[config.mk]
export PLATFORM = ihp-sg13g2
export DESIGN_NAME = fir_mac_nch
export DESIGN_NICKNAME = d
export VERILOG_FILES = /design/src/rtl/fir_mac_nch.sv
export SDC_FILE = /design/constraint.sdc
export NUM_CORES = 2
export LEC_CHECK = 0
export ABC_AREA = 0
export ABC_CLOCK_PERIOD_IN_PS = 6100
export BUFFER_PORTS_ARGS = -buffer_cell sg13g2_buf_2
export CELL_PAD_IN_SITES_DETAIL_PLACEMENT = 1
export CELL_PAD_IN_SITES_GLOBAL_PLACEMENT = 2
export CORE_UTILIZATION = 30
export CTS_BUF_LIST = sg13g2_buf_4 sg13g2_buf_8
export DETAILED_ROUTE_END_ITERATION = 16
export GPL_TIMING_DRIVEN = 0
export PLACE_DENSITY_LB_ADDON = 0.1
export SLEW_MARGIN = 20
export SYNTH_ARGS = -nofsm -noshare
export SYNTH_HDL_FRONTEND = slang
export SYNTH_SLANG_ARGS = --single-unit
[constraint.sdc]
create_clock -name clk -period 6.1 [get_ports clk]
set_clock_uncertainty 0.15 [all_clocks]
set_input_delay 0.305 -clock clk [delete_from_list [all_inputs] [get_ports clk]]
set_output_delay 0.305 -clock clk [all_outputs]
set_load 0.02 [all_outputs]
[src/rtl/fir_mac_nch.sv]
// fir_mac_nch: N-channel FIR multiply-accumulate engine.
// A run walks a shared coefficient ROM once and MACs every channel's streamed
// sample against the same coefficient. The engine then scales, saturates and
// presents the per-channel results with a one-cycle valid pulse.
module fir_mac_nch #(
  parameter int NUM_CH   = 2,
  parameter int NUM_TAPS = 1021,
  parameter int DW       = 16,
  parameter int CW       = 16,
  parameter int OW       = 16,
  parameter int SHIFT    = 15,
  parameter int AW       = 10
) (
  input  logic                 clk,
  input  logic                 rst_n,
  input  logic                 sequencing,
  input  logic [NUM_CH*DW-1:0] data_in,
  input  logic [CW-1:0]        coeff_in,
  output logic [AW-1:0]        addr,
  output logic [NUM_CH*OW-1:0] dout,
  output logic                 out_valid,
  output logic [NUM_CH-1:0]    sat,
  output logic                 busy
);

  localparam int PW    = DW + CW;
  localparam int ACC_W = DW + CW + $clog2(NUM_TAPS);
  localparam int TW    = $clog2(NUM_TAPS);

  localparam logic [TW-1:0] LAST_TAP  = TW'(NUM_TAPS - 1);
  localparam logic [AW-1:0] LAST_ADDR = AW'(NUM_TAPS - 1);

  // Output clamp limits, sign-extended to accumulator width.
  localparam logic signed [ACC_W-1:0] OUT_MAX = {{(ACC_W-OW+1){1'b0}}, {(OW-1){1'b1}}};
  localparam logic signed [ACC_W-1:0] OUT_MIN = {{(ACC_W-OW+1){1'b1}}, {(OW-1){1'b0}}};

  typedef enum logic [1:0] {IDLE, RUN, DRAIN} state_t;

  state_t        state_reg, state_next;
  logic          seq_q;
  logic          start;
  logic          acc_clr, acc_en, load_out;
  logic [TW-1:0] tap_cnt;

  assign start = sequencing & ~seq_q;

  // Edge detector for sequencing. Resetting to 1 means a level that is already
  // high when reset releases is not mistaken for a fresh rising edge.
  always_ff @(posedge clk or negedge rst_n) begin
    if (!rst_n) seq_q <= 1'b1;
    else        seq_q <= sequencing;
  end

  // FSM state register.
  always_ff @(posedge clk or negedge rst_n) begin
    if (!rst_n) state_reg <= IDLE;
    else        state_reg <= state_next;
  end

  // Next state and datapath strobes; dropping sequencing aborts RUN or DRAIN.
  always_comb begin
    state_next = state_reg;
    busy       = 1'b0;
    acc_clr    = 1'b0;
    acc_en     = 1'b0;
    load_out   = 1'b0;
    case (state_reg)
      IDLE: begin
        if (start) begin
          acc_clr    = 1'b1;
          state_next = RUN;
        end
      end
      RUN: begin
        busy = 1'b1;
        if (!sequencing) begin
          state_next = IDLE;
        end else begin
          acc_en = 1'b1;
          if (tap_cnt == LAST_TAP) state_next = DRAIN;
        end
      end
      DRAIN: begin
        busy       = 1'b1;
        load_out   = sequencing;
        state_next = IDLE;
      end
      default: state_next = IDLE;
    endcase
  end

  // ROM address and tap counter. The address leads the accumulate by one cycle
  // to cover the registered ROM read, and it sticks at the last tap.
  always_ff @(posedge clk or negedge rst_n) begin
    if (!rst_n) begin
      addr    <= '0;
      tap_cnt <= '0;
    end else begin
      case (state_reg)
        IDLE: begin
          tap_cnt <= '0;
          addr    <= start ? AW'(1) : '0;
        end
        RUN: begin
          if (!sequencing) begin
            addr <= '0;
          end else begin
            tap_cnt <= tap_cnt + TW'(1);
            if (addr != LAST_ADDR) addr <= addr + AW'(1);
          end
        end
        default: addr <= '0;
      endcase
    end
  end

  // Result strobe: high for the single cycle after dout is loaded.
  always_ff @(posedge clk or negedge rst_n) begin
    if (!rst_n) out_valid <= 1'b0;
    else        out_valid <= load_out;
  end

  genvar gi;
  generate
    for (gi = 0; gi < NUM_CH; gi++) begin : g_ch
      logic signed [DW-1:0]    sample;
      logic signed [PW-1:0]    prod;
      logic signed [ACC_W-1:0] acc_reg;
      logic signed [ACC_W-1:0] shifted;
      logic                    sat_hi, sat_lo;
      logic [OW-1:0]           clamped;
      logic [OW-1:0]           dout_reg;
      logic                    sat_reg;

      assign sample  = $signed(data_in[gi*DW +: DW]);
      assign prod    = sample * $signed(coeff_in);
      assign shifted = acc_reg >>> SHIFT;
      assign sat_hi  = shifted > OUT_MAX;
      assign sat_lo  = shifted < OUT_MIN;
      assign clamped = sat_hi ? OUT_MAX[OW-1:0] :
                       sat_lo ? OUT_MIN[OW-1:0] : shifted[OW-1:0];

      // Channel accumulator; the width covers the worst-case sum, so no wrap.
      always_ff @(posedge clk or negedge rst_n) begin
        if (!rst_n)       acc_reg <= '0;
        else if (acc_clr) acc_reg <= '0;
        else if (acc_en)  acc_reg <= acc_reg + ACC_W'(prod);
      end

      // Scaled, saturated result and flag; both hold until the next completed run.
      always_ff @(posedge clk or negedge rst_n) begin
        if (!rst_n) begin
          dout_reg <= '0;
          sat_reg  <= 1'b0;
        end else if (load_out) begin
          dout_reg <= clamped;
          sat_reg  <= sat_hi | sat_lo;
        end
      end

      assign dout[gi*OW +: OW] = dout_reg;
      assign sat[gi]           = sat_reg;
    end
  endgenerate

endmodule

==> impl_metrics.csv <==
group,metric,value,unit
outcome,status,"complete, but fails checks",
outcome,violations,"max-fanout violations",
route,num_vias,51303,
sta,fin_crit_sh,95.76,%
route,metal3_length,131900,um
sta,setup_viol,0,
global_route,antenna_found_initial,5,
sta,fin_crit,5.842,ns
synth,syn-num-nets,7202,
route,wl_metal4,16040,um
power,p_per_area,270.5,mW/mm2
worst_hold_path,hold_end,"g_ch[1].dout_reg[14]",
critical_path,worstPathArrival,5.94,ns
layout,areaGrowthSynthToFinish,9.286,%
sta,finalHoldViolCount,0,
route,avgViaCountPerCell,6.544,
power,ir_drop,21170,uV
synth,synth_top_area_share,18.09,%
layout,drive_gt1_share,9.069,%
critical_path,required,6.20,ns
global_route,grt_pass1_vias,50703,
synth,seq_area_frac_synth,8.939,%
placement,gp_congestion,0.4935,
global_route,grt_overflow,0,
synth,synthTopCellsByCount,"nand2_1, xnor2_1, o21ai_1",
sta,slew_violations,0,
synth,syn_area,0.07783,mm2
clock_network,cts_sinks,142,
clock_network,cts_max_level,5,
synth,synth_seq_cells,142,
sta,setup_ws,0.2583,ns
placement,port_buffers,47,
critical_path,crit_type,"in -> reg",
critical_path,crit_slowest_cell,"o21ai_1",
power,power_frac_comb,88.3,%
sta,finalSetupTns,0,ns
route,metal2_length,150200,um
run,max-cap-violations,0,
floorplan,fp.dieH,544.3,um
global_route,grt_pass1_wl,418400,um
clock_network,root_buffer,"buf_8",
critical_path,r2r_start,"g_ch[1].acc_reg[4]",
synth,synth_ff_type,"dfrbpq_1",
clock_network,clk_latency,0.40,ns
power,swShare,53.34,%
global_route,grt_max_degree,17,
clock_network,cts_tree,"built",
route,antenna_left,0,
route,drc,0,
critical_path,path_buf_inv,16,
critical_path,cp_max_fo,8,
synth,syn_inst,7151,
floorplan,rows,134,
critical_path,regToRegEndpoint,"g_ch[1].acc_reg[41]",
critical_path,worst_path_most_repeated_cell,"o21ai_1",
power,p_int,10720,uW
placement,hpwlAfterDp,252800,um
route,routedWlPerCell,38.18,um
power,power_frac_seq,7.1,%
critical_path,crit_path_start_kind,"primary input",
clock_network,cts_buffers,49,
sta,max_freq,171.2,MHz
power,leakage,10.42,uW
critical_path,cpPeakStageDelay,0.30,ns
floorplan,n_tap_cell,0,
critical_path,rr_worst_depth,39,
floorplan,dieArea,0.2963,mm2
route,drtIter0Drc,3216,
sta,drv_fanout,1,
critical_path,reg2reg_slack,0.76,ns
critical_path,critPathTopFamily,"buffers and inverters",
layout,diodes,0,
power,p_sw,12270,uW
route,drt_wl_total,299300,um
floorplan,pin_count,97,
synth,yosysWarnings,1,
worst_hold_path,holdCritStartpoint,"g_ch[1].dout_reg[14]",
synth,yosysMostFrequentCell,"nand2_1",
sta,slew_headroom,70.32,%
layout,largest_reg_flops,84,
power,totalPowerFinal,23000,uW
synth,ys_types,39,
power,clock_power_share,4.6,%
clock_network,cts_buffer_depth,3,
layout,nNetsFinal,7879,
synth,yosysTopAreaCell,"xnor2_1",
floorplan,core_area,0.2577,mm2
floorplan,initial_core_util,30.20,%
clock_network,clk_pin_slew,0.03,ns
placement,dp_worst_setup_slack,-4.097,ns
synth,ys_top_cells_by_area,"xnor2_1, nand2_1, o21ai_1",
critical_path,endpoint_kind,"flip-flop",
floorplan,die_x,544.3,um
worst_hold_path,min_path_cells,2,
route,drtPass1Iterations,5,
synth,synth_area_per_cell,10.88,um2
global_route,grt_usage,12.70,%
sta,worst-slew-pin-transition,0.7443,ns
worst_hold_path,hp-class,"reg -> reg",
timing repair:
action,4_1_cts,5_1_grt
endpoints found under the hold margin,1,0
setup endpoints to repair,66,11
hold buffers,1,0
setup buffers,51,137
pin swaps,44,117
gates resized for setup,110,181
power groups by stage:
stage	clock network (uW)	registers, uW	logic (uW)
global placement	0	1650	18900
CTS	1070	1630	19700
detailed placement	0	1650	19300
finish	1060	1630	20300
floorplan	0	1640	14900
global route	1130	1640	22600
layout by cell type (no fill, tap or decap), types with 172 or more instances in the layout:
master    instances
buf_1           868
nor2_1          598
o21ai_1         852
a22oi_1         219
xnor2_1         970
buf_8           172
buf_2           317
nand2b_1        176
inv_1           231
nand2_1        1084
xor2_1          311
a21oi_1         431
per-layer routing:
metal	GRT usage [%]	share of wire, %	vias up
Metal1	-	-	25101
Metal2	30.39	50	24675
Metal3	20.45	44	1475
Metal4	0.6894	5.4	52
Metal5	0.1360	0.42	-
worst max-delay path by stage:
stage	startpoint	endpoint	slack, ns	depth (start not counted)
2_1_floorplan	coeff_in[7]	g_ch[1].acc_reg[41]	1.55	40
3_3_place_gp	coeff_in[0]	g_ch[0].acc_reg[41]	-0.60	37
3_5_place_dp	coeff_in[0]	g_ch[0].acc_reg[41]	-4.10	46
4_1_cts	coeff_in[15]	g_ch[0].acc_reg[41]	-0.1	43
5_1_grt	coeff_in[4]	g_ch[1].acc_reg[40]	-0.03	47
6_report	coeff_in[14]	g_ch[1].acc_reg[40]	0.26	44
layout make-up:
class                           count  area, um2
Timing Repair Buffer              627       5636
Clock inverter                     14      76.20
Sequential cell                   142       6956
Buffer                            813       8698
Clock buffer                       49       1156
Inverter                          220       1203
Fill cell                       20313     172700
Multi-Input combinational cell   5975      61330
kinds of logic (layout without fill, tap and decap cells):
kind of cell,Yosys count,count (layout),synth area share (%)
AND/OR/NAND/NOR,2853,2853,30.49
buffers and inverters,1034,1723,12.60
AO/OA/AOI/OAI,1794,1794,22.96
flip-flops,142,142,8.939
multiplexers,47,47,1.121
XOR/XNOR,1281,1281,23.89
worst min-delay path: cells and delay by family (launching register included):
kind	cells	cell delay, ns
DFF	1	0.17
AOI/OAI and AO/OA	1	0.04
and+or+nand+nor	1	0.03
through the flow:
| stage | hold WS (ns) | cells | cell area, um2 | utilization [%] |
|---|---|---|---|---|
| finish | 0.1300 | 7840 | 85050 | 33.00 |
| global route | 0.1477 | 7840 | 85050 | 33.00 |
| CTS | 0.1336 | 7704 | 83230 | 32.29 |
| detailed placement | 0.1261 | 7589 | 81090 | 31.47 |
| global placement | 0.1234 | 7198 | 78250 | 30.36 |
| floorplan | 0.1143 | 7151 | 77830 | - |
(Power assumes the default switching activity.)
